Note: the PDK is modified. The flow below ran on IHP SG13G2 with a modified .lib file, in which the cells' delays, pin capacitances and power were randomly rescaled. The results are therefore not those of the original IHP SG13G2. The other PDK files (.lef, .gds, wire RC) are unchanged.

**src/rtl/palindrome_window_det.sv**
```systemverilog
// Serial-bit palindrome detector with a runtime-selectable window length.
// Flags a palindromic window combinationally and counts matches, saturating at the counter maximum.
module palindrome_window_det #(
  parameter int unsigned MAX_LEN = 8,
  parameter int unsigned CNT_W   = 8,
  parameter int unsigned LEN_W   = $clog2(MAX_LEN + 1)
) (
  input  logic             clk,
  input  logic             reset_n,
  input  logic             x_valid_i,
  input  logic             x_i,
  input  logic [LEN_W-1:0] len_i,
  input  logic             clear_i,
  output logic             palindrome_o,
  output logic             window_full_o,
  output logic [CNT_W-1:0] match_cnt_o,
  output logic             cfg_err_o
);

  localparam int unsigned HIST_W = MAX_LEN - 1;
  localparam int unsigned FILL_W = $clog2(MAX_LEN);
  localparam logic [FILL_W-1:0] FILL_MAX = FILL_W'(MAX_LEN - 1);
  localparam logic [CNT_W-1:0]  CNT_MAX  = '1;

  logic [HIST_W-1:0]  hist_q;
  logic [FILL_W-1:0]  fill_q;
  logic [LEN_W-1:0]   len_q;
  logic [CNT_W-1:0]   cnt_q;

  logic [MAX_LEN-1:0] win;
  logic               sym;
  logic               fill_ok;
  logic               len_same;
  logic               cfg_err;
  logic               match;

  // win[0] is the incoming bit, win[k] the k-th most recent history bit
  assign win      = {hist_q, x_i};
  assign len_same = (len_i == len_q);
  assign cfg_err  = (len_q < LEN_W'(2)) || (len_q > LEN_W'(MAX_LEN));
  assign fill_ok  = (32'(fill_q) + 32'd1) >= 32'(len_q);

  // Mirror-pair comparison over the first L bits; middle bit of odd L is unpaired
  always_comb begin
    sym = 1'b1;
    for (int k = 0; k < int'(MAX_LEN); k++) begin
      for (int j = 0; j < int'(MAX_LEN); j++) begin
        if ((k < int'(len_q) / 2) && (j == int'(len_q) - 1 - k) && (win[k] != win[j])) begin
          sym = 1'b0;
        end
      end
    end
  end

  assign match         = x_valid_i && !clear_i && len_same && !cfg_err && fill_ok && sym;
  assign palindrome_o  = match;
  assign window_full_o = fill_ok && !cfg_err && len_same;
  assign cfg_err_o     = cfg_err;
  assign match_cnt_o   = cnt_q;

  // History, fill level, latched length and match counter
  always_ff @(posedge clk or negedge reset_n) begin
    if (!reset_n) begin
      hist_q <= '0;
      fill_q <= '0;
      len_q  <= '0;
      cnt_q  <= '0;
    end else if (clear_i) begin
      hist_q <= '0;
      fill_q <= '0;
      cnt_q  <= '0;
      len_q  <= len_i;
    end else if (!len_same) begin
      // New window length restarts the fill; a valid bit here opens the new window
      len_q  <= len_i;
      fill_q <= x_valid_i ? FILL_W'(1) : '0;
      if (x_valid_i) begin
        hist_q <= HIST_W'({hist_q, x_i});
      end
    end else begin
      if (x_valid_i) begin
        hist_q <= HIST_W'({hist_q, x_i});
        if (fill_q != FILL_MAX) begin
          fill_q <= fill_q + FILL_W'(1);
        end
      end
      if (match && (cnt_q != CNT_MAX)) begin
        cnt_q <= cnt_q + CNT_W'(1);
      end
    end
  end

endmodule

```
**config.mk**
```make
export PLATFORM = ihp-sg13g2
export DESIGN_NAME = palindrome_window_det
export DESIGN_NICKNAME = d
export VERILOG_FILES = /design/src/rtl/palindrome_window_det.sv
export SDC_FILE = /design/constraint.sdc
export NUM_CORES = 1
export LEC_CHECK = 0
export ABC_AREA = 1
export BUFFER_PORTS_ARGS = -buffer_cell sg13g2_buf_2
export CAP_MARGIN = 20
export CORE_ASPECT_RATIO = 0.5
export CORE_MARGIN = 25
export CORE_UTILIZATION = 35
export DETAILED_ROUTE_END_ITERATION = 16
export HOLD_SLACK_MARGIN = 0.1
export LIB_FILES = /design/modified/sg13g2_stdcell_typ_1p20V_25C.lib
export PLACE_DENSITY = 0.5
export SLEW_MARGIN = 40
export SYNTH_ARGS = -nofsm -noshare
export SYNTH_HDL_FRONTEND = slang
export SYNTH_SLANG_ARGS = --single-unit
```
**constraint.sdc**
```tcl
create_clock -name clk -period 1.3 [get_ports clk]
set_clock_uncertainty 0.1 [all_clocks]
set_input_delay 0 -clock clk [delete_from_list [all_inputs] [get_ports clk]]
set_output_delay 0 -clock clk [all_outputs]
set_load 0.02 [all_outputs]
```
**ihp-sg13g2_excerpts/config.mk**
```make
# Excerpt of ihp-sg13g2/config.mk
# A value set with ?= is a default, which the design's own settings replace.
export DONT_USE_CELLS += \
sg13g2_lgcp_1 \
sg13g2_sighold \
sg13g2_slgcp_1 \
sg13g2_dfrbp_2
export IO_PLACER_V ?= Metal2
export IO_PLACER_H ?= Metal3
export MIN_ROUTING_LAYER    ?= Metal2
export MAX_ROUTING_LAYER    ?= Metal5
```
**ihp-sg13g2_excerpts/tech.lef**
```lef
# Excerpt of ihp-sg13g2/lef/sg13g2_tech.lef
LAYER Metal1
  TYPE ROUTING ;
  DIRECTION HORIZONTAL ;
  PITCH 0.42 ;
  WIDTH 0.16 ;
END Metal1
LAYER Metal2
  TYPE ROUTING ;
  DIRECTION VERTICAL ;
  PITCH 0.48 ;
  WIDTH 0.20 ;
END Metal2
LAYER Metal3
  TYPE ROUTING ;
  DIRECTION HORIZONTAL ;
  PITCH 0.42 ;
  WIDTH 0.20 ;
END Metal3
LAYER Metal4
  TYPE ROUTING ;
  DIRECTION VERTICAL ;
  PITCH 0.48 ;
  WIDTH 0.20 ;
END Metal4
LAYER Metal5
  TYPE ROUTING ;
  DIRECTION HORIZONTAL ;
  PITCH 0.42 ;
  WIDTH 0.20 ;
END Metal5
# Excerpt of ihp-sg13g2/lef/sg13g2_stdcell.lef
SITE CoreSite
  CLASS CORE ;
  SIZE 0.48 BY 3.78 ;
END CoreSite
```
**ihp-sg13g2_excerpts/setRC.tcl**
```tcl
# Excerpt of ihp-sg13g2/setRC.tcl
# Resistance in kohm and capacitance in pF, per um of wire. Final timing uses extracted values instead.
set_layer_rc -layer Metal2 -resistance 2.53519E-03 -capacitance 1.69121E-04
set_layer_rc -layer Metal3 -resistance 1.54329E-03 -capacitance 1.82832E-04
set_layer_rc -layer Metal4 -resistance 6.31424E-04 -capacitance 1.66454E-04
set_layer_rc -layer Metal5 -resistance 6.84051E-04 -capacitance 8.57431E-05
set_wire_rc -signal -resistance 2.07259E-03 -capacitance 1.73072E-04
set_wire_rc -clock -resistance 2.48603E-03 -capacitance 1.44812E-04
```
**ihp-sg13g2_excerpts/modified/cells.lib**
```liberty
/* modified .lib: these are not the original PDK's values */
/* Excerpt of the modified library that the flow read. Cells: for some kinds of gate, the type with
   the most total area after synthesis of the first run. Some cells of the worst setup path after
   layout of the first run are included. Some of that path's arcs have their delay table, with only
   the index points near the path's slews and loads. Where several tables fit an arc's edges, the
   slowest sets its delay; tables that set no delay on this path are left out. Further tables are
   examples, with their first few index points only. Everything else is left out. */
/* /design/modified/sg13g2_stdcell_typ_1p20V_25C.lib (modified) */
library (sg13g2_stdcell_typ_1p20V_25C) {
  delay_model : table_lookup;
  capacitive_load_unit (1,pf);
  leakage_power_unit : "1pW";
  time_unit : "1ns";
  voltage_unit : "1V";
  nom_voltage : 1.2;
  power_lut_template (POWER_7x7ds1) {
    variable_1 : input_transition_time;
    variable_2 : total_output_net_capacitance;
  }
  lu_table_template (TIMING_DELAY_7x7ds1) {
    variable_1 : input_net_transition;
    variable_2 : total_output_net_capacitance;
  }
  power_lut_template (passive_POWER_7x1ds1) {
    variable_1 : input_transition_time;
  }
  cell (sg13g2_a21oi_1) {
    area : 9.072;
    cell_leakage_power : 163.702;
    pin (Y) {
      direction : "output";
      function : "!((A1*A2)+B1)";
      timing () {
        related_pin : "A1";
        timing_sense : negative_unate;
        timing_type : combinational;
        cell_rise (TIMING_DELAY_7x7ds1) {
          index_1 ("0.0186, 0.0966, 0.174");
          index_2 ("0.001, 0.0234");
          values ( \
            "0.0389355, 0.148323", \
            "0.0602977, 0.175264", \
            "0.0719914, 0.197915" \
          );
        }
      }
    }
    pin (A1) {
      direction : "input";
      capacitance : 0.00220016;
    }
    pin (A2) {
      direction : "input";
      capacitance : 0.00222613;
    }
    pin (B1) {
      direction : "input";
      capacitance : 0.00210115;
    }
  }
  cell (sg13g2_and2_1) {
    area : 9.072;
    cell_leakage_power : 125.225;
    pin (X) {
      direction : "output";
      function : "(A*B)";
      timing () {
        related_pin : "A";
        timing_sense : positive_unate;
        timing_type : combinational;
        cell_rise (TIMING_DELAY_7x7ds1) {
          index_1 ("0.0186, 0.0966");
          index_2 ("0.001, 0.0234");
          values ( \
            "0.0669605, 0.136433", \
            "0.0994721, 0.169927" \
          );
        }
      }
    }
    pin (A) {
      direction : "input";
      capacitance : 0.00241543;
    }
    pin (B) {
      direction : "input";
      capacitance : 0.00240931;
    }
  }
  cell (sg13g2_buf_1) {
    area : 7.2576;
    pin (X) {
      direction : "output";
      function : "A";
      timing () {
        related_pin : "A";
        timing_sense : positive_unate;
        timing_type : combinational;
        cell_fall (TIMING_DELAY_7x7ds1) {
          index_1 ("0.0966, 0.174");
          index_2 ("0.001, 0.0234, 0.039");
          values ( \
            "0.0846265, 0.140715, 0.175314", \
            "0.104367, 0.161829, 0.196537" \
          );
        }
      }
    }
    pin (A) {
      direction : "input";
      capacitance : 0.00228602;
    }
  }
  cell (sg13g2_buf_4) {
    area : 14.5152;
    cell_leakage_power : 344.101;
    pin (X) {
      direction : "output";
      function : "A";
    }
    pin (A) {
      direction : "input";
      capacitance : 0.00373917;
    }
  }
  cell (sg13g2_dfrbpq_1) {
    area : 48.9888;
    cell_leakage_power : 602.409;
    pin (Q) {
      direction : "output";
      function : "IQ";
      timing () {
        related_pin : "CLK";
        timing_sense : non_unate;
        timing_type : rising_edge;
        cell_rise (TIMING_DELAY_7x7ds1) {
          index_1 ("0.0186, 0.0966");
          index_2 ("0.001, 0.0234, 0.039");
          values ( \
            "0.157875, 0.223772, 0.267521", \
            "0.195822, 0.262299, 0.306165" \
          );
        }
      }
    }
    pin (CLK) {
      direction : "input";
      capacitance : 0.00202187;
      internal_power () {
        rise_power (passive_POWER_7x1ds1) {
          index_1 ("0.0186, 0.0966, 0.174");
          values ( \
            "0.0119305, 0.0115133, 0.0115419" \
          );
        }
      }
    }
    pin (D) {
      direction : "input";
      capacitance : 0.00103632;
    }
    pin (RESET_B) {
      direction : "input";
      capacitance : 0.00371326;
    }
    ff (IQ,IQN) {
      clear : "RESET_B'";
      clocked_on : "CLK";
      next_state : "D";
    }
  }
  cell (sg13g2_dlygate4sd3_1) {
    area : 16.3296;
    pin (X) {
      direction : "output";
      function : "A";
      timing () {
        related_pin : "A";
        timing_sense : positive_unate;
        timing_type : combinational;
        cell_fall (TIMING_DELAY_7x7ds1) {
          index_1 ("0.0186, 0.0966");
          index_2 ("0.001, 0.0234, 0.039");
          values ( \
            "0.355341, 0.432681, 0.471761", \
            "0.398054, 0.475371, 0.513939" \
          );
        }
      }
    }
    pin (A) {
      direction : "input";
      capacitance : 0.00151677;
    }
  }
  cell (sg13g2_inv_1) {
    area : 5.4432;
    cell_leakage_power : 57.9629;
    pin (Y) {
      direction : "output";
      function : "!(A)";
      timing () {
        related_pin : "A";
        timing_sense : negative_unate;
        timing_type : combinational;
        cell_rise (TIMING_DELAY_7x7ds1) {
          index_1 ("0.0186, 0.0966");
          index_2 ("0.001, 0.0234");
          values ( \
            "0.0193308, 0.0798031", \
            "0.0374434, 0.119736" \
          );
        }
      }
    }
    pin (A) {
      direction : "input";
      capacitance : 0.00266673;
    }
  }
  cell (sg13g2_nand2_1) {
    area : 7.2576;
    cell_leakage_power : 103.182;
    pin (Y) {
      direction : "output";
      function : "!(A*B)";
    }
    pin (A) {
      direction : "input";
      capacitance : 0.00210673;
    }
    pin (B) {
      direction : "input";
      capacitance : 0.00217403;
    }
  }
  cell (sg13g2_nand2_2) {
    area : 10.8864;
    pin (Y) {
      direction : "output";
      function : "!(A*B)";
      timing () {
        related_pin : "B";
        timing_sense : negative_unate;
        timing_type : combinational;
        cell_fall (TIMING_DELAY_7x7ds1) {
          index_1 ("0.0186, 0.0966");
          index_2 ("0.001, 0.0468");
          values ( \
            "0.0405832, 0.161154", \
            "0.0694002, 0.205885" \
          );
        }
      }
    }
    pin (A) {
      direction : "input";
      capacitance : 0.00408188;
    }
    pin (B) {
      direction : "input";
      capacitance : 0.00417058;
    }
  }
  cell (sg13g2_nor2_1) {
    area : 7.2576;
    cell_leakage_power : 84.582;
    pin (Y) {
      direction : "output";
      function : "!(A+B)";
      internal_power () {
        related_pin : "B";
        rise_power (POWER_7x7ds1) {
          index_1 ("0.0186, 0.0966, 0.174");
          index_2 ("0.001, 0.0234, 0.039");
          values ( \
            "0.00244761, 0.00290542, 0.00290816", \
            "0.00235621, 0.00262787, 0.00266679", \
            "0.00252505, 0.00260363, 0.0026245" \
          );
        }
      }
    }
    pin (A) {
      direction : "input";
      capacitance : 0.00228051;
    }
    pin (B) {
      direction : "input";
      capacitance : 0.00218929;
    }
  }
  cell (sg13g2_nor2_2) {
    area : 10.8864;
    pin (Y) {
      direction : "output";
      function : "!(A+B)";
      timing () {
        related_pin : "B";
        timing_sense : negative_unate;
        timing_type : combinational;
        cell_rise (TIMING_DELAY_7x7ds1) {
          index_1 ("0.0186, 0.0966, 0.174");
          index_2 ("0.001, 0.0234");
          values ( \
            "0.0282654, 0.0903787", \
            "0.0469423, 0.12125", \
            "0.0565529, 0.147068" \
          );
        }
      }
    }
    pin (A) {
      direction : "input";
      capacitance : 0.00435249;
    }
    pin (B) {
      direction : "input";
      capacitance : 0.00420324;
    }
  }
  cell (sg13g2_nor3_2) {
    area : 16.3296;
    pin (Y) {
      direction : "output";
      function : "!(A+B+C)";
      timing () {
        related_pin : "C";
        timing_sense : negative_unate;
        timing_type : combinational;
        cell_rise (TIMING_DELAY_7x7ds1) {
          index_1 ("0.0186, 0.0966, 0.174");
          index_2 ("0.001, 0.0468");
          values ( \
            "0.0421311, 0.230709", \
            "0.0632699, 0.257383", \
            "0.0762499, 0.285238" \
          );
        }
      }
    }
    pin (A) {
      direction : "input";
      capacitance : 0.00431977;
    }
    pin (B) {
      direction : "input";
      capacitance : 0.00431385;
    }
    pin (C) {
      direction : "input";
      capacitance : 0.00417889;
    }
  }
  cell (sg13g2_o21ai_1) {
    area : 9.072;
    cell_leakage_power : 87.3816;
    pin (Y) {
      direction : "output";
      function : "!((A1+A2)*B1)";
      timing () {
        related_pin : "A1";
        timing_sense : negative_unate;
        timing_type : combinational;
        cell_rise (TIMING_DELAY_7x7ds1) {
          index_1 ("0.0186, 0.0966, 0.174");
          index_2 ("0.001, 0.0234");
          values ( \
            "0.0681783, 0.2281", \
            "0.0972553, 0.261153", \
            "0.116162, 0.28944" \
          );
        }
      }
    }
    pin (A1) {
      direction : "input";
      capacitance : 0.00246123;
    }
    pin (A2) {
      direction : "input";
      capacitance : 0.00243864;
    }
    pin (B1) {
      direction : "input";
      capacitance : 0.00234303;
    }
  }
  cell (sg13g2_xor2_1) {
    area : 14.5152;
    cell_leakage_power : 160.791;
    pin (X) {
      direction : "output";
      function : "(A^B)";
      timing () {
        related_pin : "A";
        timing_sense : positive_unate;
        timing_type : combinational;
        when : "!B";
        cell_fall (TIMING_DELAY_7x7ds1) {
          index_1 ("0.0186, 0.0966");
          index_2 ("0.001, 0.0234");
          values ( \
            "0.0701255, 0.119352", \
            "0.0932656, 0.143303" \
          );
        }
      }
      internal_power () {
        related_pin : "B";
        rise_power (POWER_7x7ds1) {
          index_1 ("0.0186, 0.0966");
          index_2 ("0.001, 0.0234, 0.039");
          values ( \
            "0.00541773, 0.0050985, 0.00493346", \
            "0.00488642, 0.0048441, 0.00473747" \
          );
        }
      }
    }
    pin (A) {
      direction : "input";
      capacitance : 0.00580272;
    }
    pin (B) {
      direction : "input";
      capacitance : 0.00518697;
    }
  }
}
```
# results with the modified .lib
== Use of the excerpt's cells after synthesis of the first run ==
{| class="wikitable"
|+ Instances and area
! cell !! number !! total area (um^2)
|-
| dfrbpq_1 || 22 || 1077.8
|-
| nor2_1 || 34 || 246.8
|-
| xor2_1 || 16 || 232.2
|-
| a21oi_1 || 22 || 199.6
|-
| inv_1 || 29 || 157.9
|-
| nor2_2 || 9 || 98.0
|-
| nand2_1 || 13 || 94.3
|-
| nand2_2 || 8 || 87.1
|-
| buf_4 || 3 || 43.5
|-
| buf_1 || 4 || 29.0
|-
| o21ai_1 || 3 || 27.2
|-
| and2_1 || 2 || 18.1
|-
| nor3_2 || 1 || 16.3
|-
| other types (11) || 49 || 569.5
|-
| all cells || 215 || 2897.4
|}

== Worst setup path after layout of the first run, arc by arc ==
Loads are pin plus wire capacitance. Wire resistance can move a delay away from a plain table lookup.

* Path type: input -> register
* Arrival at the input port: 0.0000 ns

{| class="wikitable"
|+ Arcs
! cell !! timing arc !! edge in and out !! input wire delay (ns) !! input transition (ns) !! fanout !! load capacitance (pF) !! cell delay (ns) !! arrival at the output (ns)
|-
| dlygate4sd3_1 || A -> X || fall -> fall || 0.0000 || 0.0001 || 1 || 0.0037 || 0.3544 || 0.3545
|-
| buf_2 || A -> X || fall -> fall || 0.0000 || 0.0384 || 2 || 0.0090 || 0.0802 || 0.4347
|-
| xor2_1 || A -> X || fall -> fall || 0.0001 || 0.0268 || 1 || 0.0048 || 0.0809 || 0.5156
|-
| nor2_2 || B -> Y || fall -> rise || 0.0000 || 0.0412 || 2 || 0.0121 || 0.0660 || 0.5816
|-
| nand3_1 || B -> Y || rise -> fall || 0.0003 || 0.0620 || 2 || 0.0097 || 0.1481 || 0.7300
|-
| nor2_2 || B -> Y || fall -> rise || 0.0002 || 0.1296 || 3 || 0.0137 || 0.0970 || 0.8271
|-
| nand2_2 || B -> Y || rise -> fall || 0.0001 || 0.0805 || 2 || 0.0100 || 0.0895 || 0.9168
|-
| nor2b_2 || A -> Y || fall -> rise || 0.0001 || 0.0585 || 1 || 0.0056 || 0.0507 || 0.9675
|-
| nand2_2 || B -> Y || rise -> fall || 0.0000 || 0.0431 || 6 || 0.0250 || 0.1152 || 1.0828
|-
| buf_1 || A -> X || fall -> fall || 0.0003 || 0.1058 || 1 || 0.0052 || 0.0976 || 1.1807
|-
| nor3_2 || C -> Y || fall -> rise || 0.0000 || 0.0282 || 1 || 0.0033 || 0.0542 || 1.2350
|-
| nor2_1 || B -> Y || rise -> fall || 0.0000 || 0.0540 || 1 || 0.0056 || 0.0407 || 1.2757
|-
| nor2b_2 || A -> Y || fall -> rise || 0.0000 || 0.0299 || 1 || 0.0015 || 0.0320 || 1.3077
|}

* Arrival time: 1.3077 ns
* Data required time: 1.2710 ns
* Setup slack: -0.0367 ns

# results with the modified .lib
==> flow_summary.ini, run 1 <==
[run_status]
status = complete, but fails checks
failed_checks = setup timing

[yosys]
synth_largest_area_cell = dfrbpq_1
syn_area_per_cell_um2 = 13.5
seq_area_frac_synth_pct = 37.2
syn_nets = 224
synth_area_leaders = dfrbpq_1, nor2_1, xor2_1
synth_cell_types = 24
ys_ff_latch = 22
netlist.area_leader.share_pct = 37.2
ys_warn_count = 1
syn_inst = 215
syn_area_mm2 = 0.00290

[timing]
drv_slew = 0
fin_crit_ps = 1340
rsz0062_at_grt = true
drv_fanout = 0
fin_crit_sh_pct = 103
fmax_mhz = 748
setup_slack_ps = -36.7
hold_viol = 0
slew_headroom_pct = 91.3
tns_ps = -126
max_slew.worst_pin.slew_ps = 218
setup_viol = 4

[final_layout]
antennaDiodeCount = 0
drive_above_1_share_pct = 29.3
final_nets = 279
fin_area_mm2 = 0.00353
area_growth_pct = 22.0

[power_and_ir_drop]
p_per_area_mw_per_mm2 = 427
leakage_nw = 321
power.total_mw = 1.51
vdd_drop_max_mv = 2.76

[routing]
vias = 1455
route.metal3.wl_um = 2600
wl_metal4_um = 130
initialDrtViolationCount = 100
dr.pass1.iters = 4
vias_per_cell = 5.39
drt_wl_total_um = 5480
metal2_length_um = 2750
routedWlPerCell_um = 20.3
drc_errors = 0
ant_nets = 0

[place]
placed_cell_area_mm2 = 0.00313
place_congestion = 0.490
io_buffers = 19
hpwl_um = 4210

[grt]
grt_usage_pct = 3.88
grt_pass1_vias = 1532
grt_max_degree = 9
antenna_found_initial = 0
grt_overflow = 0
grt_first_pass_wirelength_um = 9080

[setup_path]
r2r-start = len_q[2]
critPathCapture = match_cnt_o[5]
rr_endpoint = match_cnt_o[5]
worstSetupPathType = in -> reg
crit_arrival_ps = 1310
rrSetupSlack_ps = -20
crit_start = len_i[3]
cp_max_fo = 6
reg2reg_depth = 11
critPathLaunchType = input port
cp.required_ps = 1270
endpoint_kind = flop

[clocking]
clockRootBuffer = buf_4
clk_pin_slew_ps = 40
cts_made_buffers = 5
clock-sinks = 22
cts_htree_levels = 2
tritoncts = built
cts_buffer_depth = 2
clk_latency_ps = 190

[floorplanning]
rows = 16
start_util_pct = 37.4
n_tap_cell = 0
io-pin-count = 20
die_w_um = 179
core_mm2 = 0.00775
die_area_mm2 = 0.0204
dieHeight_um = 114

[flow_run]
cap_violations = 0

[min_path]
min_path_type = in -> reg
## through the flow
stage	util [%]	cells	hold WS (ps)	setup WS, ps
finish	45.6	270	131	-36.7
global route	45.6	270	125	-128
CTS	43.7	260	172	6.78
detailed placement	40.4	243	5.58	16.5
global placement	40.4	243	3.31	49.1
floorplan	-	215	-47.0	75.7
## per-layer routing
metal	vias up	GRT usage (%)	share of wire, %
Metal4	0	0	2.4
Metal3	32	6.69	47
Metal5	-	0	0
Metal2	621	9.12	50
Metal1	802	-	-
## cells in the mapped netlist
cell type / instances
nor2_1: 34
nand2_1: 13
nor2_2: 9
nor3_1: 9
nand4_1: 2
inv_2: 1
nor2b_1: 3
o21ai_1: 3
nor3_2: 1
and2_1: 2
nand2_2: 8
a22oi_1: 6
buf_2: 2
inv_1: 29
and3_1: 1
buf_4: 3
buf_1: 4
a21oi_1: 22
xnor2_1: 14
nor2b_2: 6
a21oi_2: 2
dfrbpq_1: 22
xor2_1: 16
nand3_1: 3
## placed cells by master (no fill, tap or decap), drive strengths merged, types with 10 or more instances in the layout
| cell | synthesis | layout |
|---|---|---|
| dfrbpq | 22 | 22 |
| xnor2 | 14 | 14 |
| a21oi | 24 | 24 |
| inv | 30 | 30 |
| nor2 | 43 | 43 |
| nand2 | 21 | 21 |
| buf | 9 | 55 |
| nor3 | 10 | 10 |
| xor2 | 16 | 16 |
## final cells by class
type | instances | area, µm²
Clock buffer | 7 | 87.1
Fill cell | 515 | 4220
Inverter | 30 | 169
Multi-Input combinational cell | 154 | 1630
Sequential cell | 22 | 1090
Timing Repair Buffer | 57 | 559
## sequential cells by signal, indices dropped and copies added, names as in the netlist
| register | cells |
|---|---|
| fill_q | 3 |
| len_q | 4 |
| match_cnt_o | 8 |
| hist_q | 7 |
## critical path: stages
cell and delay (ps):
dlygate4sd3_1 350, buf_2 80, xor2_1 80, nor2_2 70, nand3_1 150, nor2_2 100, nand2_2 90, nor2b_2 50
nand2_2 120, buf_1 100, nor3_2 50, nor2_1 40, nor2b_2 30
## where the power goes
group	switching, mW	internal, mW	total (mW)
clock	0.138	0.201	0.340
combinational	0.0722	0.0836	0.156
sequential	0.0105	1.00	1.01
total	0.221	1.29	1.51
## worst min-delay path by stage
stage / from / to / cells past startpoint
global route: len_i[2] / len_q[2] / 1
floorplan: clear_i / match_cnt_o[7] / 1
CTS: len_i[2] / len_q[2] / 2
global placement: len_i[3] / len_q[3] / 1
finish: len_i[2] / len_q[2] / 1
detailed placement: len_i[2] / len_q[2] / 1
## logic make-up (layout without fill, tap and decap cells)
kind of cell | Yosys count | after routing | share of synthesized area [%]
DFF | 22 | 22 | 37.2
xor gates and xnor gates | 30 | 30 | 15.0
and+or+nand+nor | 91 | 91 | 27.9
buffers and inverters | 39 | 94 | 8.83
AOI/OAI and AO/OA | 33 | 33 | 11.1
## what timing repair did
item                                    4_1_cts  5_1_grt
pin swaps                                     1       16
endpoints found under the setup margin        2       10
hold endpoints to repair                     28        0
resized for setup                             3       26
setup buffers                                 1       13
hold buffers                                  9        0
No activity file was read; power rests on OpenSTA's default activity.
==> run 2, diff against run 1 <==
--- a/config.mk
+++ b/config.mk
@@ -15,6 +15,7 @@
 export HOLD_SLACK_MARGIN = 0.1
 export LIB_FILES = /design/modified/sg13g2_stdcell_typ_1p20V_25C.lib
 export PLACE_DENSITY = 0.5
+export SKIP_CTS_REPAIR_TIMING = 1
 export SLEW_MARGIN = 40
 export SYNTH_ARGS = -nofsm -noshare
 export SYNTH_HDL_FRONTEND = slang
# results with the modified .lib
==> flow_summary.ini, run 2 (synthesis gave the netlist of run 1 again) <==
[clocking]
clk_latency_ps = 190
clock-sinks = 22
tritoncts = built
clockRootBuffer = buf_4
clk_pin_slew_ps = 40
cts_made_buffers = 5
cts_buffer_depth = 2
cts_htree_levels = 2

[run_status]
failed_checks = hold timing, setup timing
status = complete, but fails checks

[floorplanning]
io-pin-count = 20
start_util_pct = 37.4
rows = 16
dieHeight_um = 114
die_w_um = 179
n_tap_cell = 0
core_mm2 = 0.00775
die_area_mm2 = 0.0204

[setup_path]
critPathLaunchType = flop
endpoint_kind = flop
worstSetupPathType = reg -> reg
cp_max_fo = 7
cp.required_ps = 1270
rrSetupSlack_ps = -30
crit_arrival_ps = 1300

[power_and_ir_drop]
p_per_area_mw_per_mm2 = 426
leakage_nw = 323
vdd_drop_max_mv = 4.50

[final_layout]
multi_input_area_mm2 = 0.00163
final_nets = 280
final_common_cell = nor2_1
num-fill-cells = 513
area_growth_pct = 22.3
drive_above_1_share_pct = 29.5
seq_area_mm2 = 0.00109
antennaDiodeCount = 0
final_cell_mix = nor2_1, inv_1, buf_1
largest_reg_flops = 8

[routing]
dr.pass1.iters = 4
initialDrtViolationCount = 107
ant_nets = 0
vias_per_cell = 5.30
vias = 1437
drc_errors = 0
routedWlPerCell_um = 20.3
drt_wl_total_um = 5490

[grt]
grt_usage_pct = 3.84
grt_overflow = 0
antenna_found_initial = 0
grt_first_pass_wirelength_um = 8910
grt_max_degree = 9
grt_pass1_vias = 1491

[place]
hpwl_um = 4210
io_buffers = 19
place_congestion = 0.490

[min_path]
min_path_type = in -> reg

[timing]
hold_viol = 5
holdWs_ps = -133
setup_viol = 4
drv_slew = 0
max_slew.worst_pin.slew_ps = 219
slew_headroom_pct = 91.3
fmax_mhz = 755
fin_crit_sh_pct = 102
rsz0062_at_grt = true
setup_slack_ps = -25.3
tns_ps = -81.9
fin_crit_ps = 1330
drv_fanout = 0

[flow_run]
cap_violations = 0
-- run 2: worst max-delay path, stage by stage, from the launching register on --
cell	delay [ps]
dfrbpq_2	220
xor2_1	90
nor2_2	70
nand3_1	150
nor2_2	100
nand2_2	90
nor2b_2	50
nand2_2	120
buf_1	100
nor3_2	50
nor2_1	40
nor2b_2	30
-- run 2: worst paths after layout --
check                            endpoint      start  cells after the start
max in group asynchronous        len_q[3]    reset_n                      3
setup reg to reg           match_cnt_o[5]   len_q[2]                     11
hold reg to reg                 fill_q[2]  fill_q[2]                      2
min in group asynchronous       hist_q[5]    reset_n                      2
hold / removal             match_cnt_o[7]    clear_i                      2
setup / recovery           match_cnt_o[5]   len_q[2]                     11
-- run 2: layout make-up --
cell class                      instances  share of cell area [%]
Multi-Input combinational cell        154                    45.9
Sequential cell                        22                    30.9
Timing Repair Buffer                   58                    16.0
Inverter                               30                    4.76
Clock buffer                            7                    2.46
-- run 2: power by group --
| part | internal [mW] | switching [mW] |
|---|---|---|
| clock network | 0.201 | 0.137 |
| registers | 1.00 | 0.0104 |
| logic | 0.0848 | 0.0722 |
-- run 2: routing by layer --
metal   wire [µm]  vias up  share of wire (%)  global-route usage, %
Metal1          -      799                  -                      -
Metal2       2760      611                 50                   9.01
Metal3       2610       27                 47                   6.62
Metal4        129        0                2.3                      0
Metal5          0        -                  0                      0
-- run 2: through the flow --
step	total power, mW	area (µm²)	setup WS [ps]	utilization, %	instances
floorplan	1.10	2900	75.7	-	215
global placement	1.15	3130	49.1	40.4	243
detailed placement	1.15	3130	16.5	40.4	243
CTS	1.49	3220	-43.6	41.5	250
global route	1.57	3540	-133	45.7	271
finish	1.51	3540	-25.3	45.7	271
==> run 3, diff against run 2 <==
--- a/config.mk
+++ b/config.mk
@@ -14,9 +14,8 @@
 export DETAILED_ROUTE_END_ITERATION = 16
 export HOLD_SLACK_MARGIN = 0.1
 export LIB_FILES = /design/modified/sg13g2_stdcell_typ_1p20V_25C.lib
-export PLACE_DENSITY = 0.5
+export PLACE_DENSITY = 0.52
 export SKIP_CTS_REPAIR_TIMING = 1
-export SLEW_MARGIN = 40
 export SYNTH_ARGS = -nofsm -noshare
 export SYNTH_HDL_FRONTEND = slang
 export SYNTH_SLANG_ARGS = --single-unit
==> constraint.sdc (replaced) <==
create_clock -name clk -period 1.2 [get_ports clk]
set_clock_uncertainty 0.1 [all_clocks]
set_input_delay 0 -clock clk [delete_from_list [all_inputs] [get_ports clk]]
set_output_delay 0 -clock clk [all_outputs]
set_load 0.02 [all_outputs]
# results with the modified .lib
==> flow_summary.ini, run 3 (synthesis gave the netlist of run 1 again) <==
[run_status]
status = complete, but fails checks
failed_checks = setup timing

[final_layout]
drive_above_1_share_pct = 27.9
fin_util_pct = 47.1
final_common_cell = buf_1
fin_area_mm2 = 0.00365
antennaDiodeCount = 0
final_cell_mix = buf_1, inv_1, nor2_1
final_nets = 291
largest_reg_flops = 8
instances_no_fill = 283
area_growth_pct = 25.9

[timing]
max_slew.worst_pin.slew_ps = 241
hold_viol = 0
tns_ps = -432
rsz0062_at_grt = true
drv_slew = 0
setup_viol = 8
drv_fanout = 0
fin_crit_ps = 1280
holdWs_ps = 96.3
slew_headroom_pct = 90.4
fin_crit_sh_pct = 107
setup_slack_ps = -80.3
fmax_mhz = 781

[routing]
metal2_length_um = 2920
ant_nets = 0
dr.pass1.iters = 4
wl_metal4_um = 95
vias_per_cell = 5.22
drt_wl_total_um = 5580
drc_errors = 0
vias = 1477
initialDrtViolationCount = 78
route.metal3.wl_um = 2560
routedWlPerCell_um = 19.7

[floorplanning]
core_mm2 = 0.00775
n_tap_cell = 0
die_w_um = 179
dieHeight_um = 114
start_util_pct = 37.4
io-pin-count = 20
die_area_mm2 = 0.0204
rows = 16

[setup_path]
worstSetupPathType = reg -> reg
cp_max_fo = 7
critPathLaunchType = flop
crit_start = len_q[1]
crit_arrival_ps = 1250
endpoint_kind = flop
cp.required_ps = 1170
r2r-start = len_q[1]

[min_path]
worstHoldStart = len_i[1]
min_path_type = in -> reg

[grt]
grt_max_degree = 9
grt_first_pass_wirelength_um = 9020
grt_usage_pct = 3.86
grt_overflow = 0
grt_pass1_vias = 1543
antenna_found_initial = 0

[power_and_ir_drop]
power_frac_seq_pct = 65.8
power.total_mw = 1.66
vdd_drop_max_mv = 3.89
p_switching_mw = 0.248
leakage_nw = 323
clkPwrFrac_pct = 23.1
p_int_mw = 1.42
p_per_area_mw_per_mm2 = 456
pwr-share-comb_pct = 11.1
swShare_pct = 14.9

[place]
placed_cell_area_mm2 = 0.00329
place_congestion = 0.490
place_ws_ps = -67.7
hpwl_um = 4260
placed_cells = 262
io_buffers = 19

[clocking]
cts_buffer_depth = 2
clk_pin_slew_ps = 40
tritoncts = built
cts_htree_levels = 2
cts_made_buffers = 5
clock-sinks = 22
clockRootBuffer = buf_4
clk_latency_ps = 190

[flow_run]
cap_violations = 0
==> run 3: critical path, cell delays in order (launching register included) <==
cell      delay [ps]
dfrbpq_2         210
nor2_2           100
nand2_2           80
o21ai_1           70
nand2_2           90
nor2_2            70
nand2_2           80
nor2b_2           50
nand2_2          130
nor3_2           110
nor2_2            40
nor2b_2           30
==> run 3: power by group through the flow <==
stage	Clock (mW)	Sequential, mW	Combinational (mW)
floorplan	0	1.10	0.0861
finish	0.385	1.09	0.185
detailed placement	0	1.10	0.154
global placement	0	1.10	0.154
global route	0.423	1.09	0.207
CTS	0.394	1.09	0.155
==> run 3: final timing paths <==
| path | endpoint | cells after the start | slack [ps] |
|---|---|---|---|
| max in group asynchronous | match_cnt_o[5] | 3 | 400 |
| min in group asynchronous | hist_q[4] | 2 | 320 |
| worst max register to register | match_cnt_o[6] | 11 | -80 |
| worst min-delay path | fill_q[2] | 6 | 100 |
| worst max-delay path | match_cnt_o[6] | 11 | -80 |
| worst min register to register | fill_q[2] | 2 | 200 |
==> run 3: area by class of cell <==
class | instances | area [µm²]
fill | 477 | 4100
multi-input combinational | 154 | 1620
sequential | 22 | 1090
timing repair buffer | 69 | 671
inverter | 30 | 167
clock buffer | 8 | 94.3
==> run 3: routing by layer <==
layer,GRT usage (%),vias up,share of wire (%)
Metal1,-,824,-
Metal2,8.94,632,52
Metal3,6.74,21,46
Metal4,0,0,1.7
Metal5,0,-,0
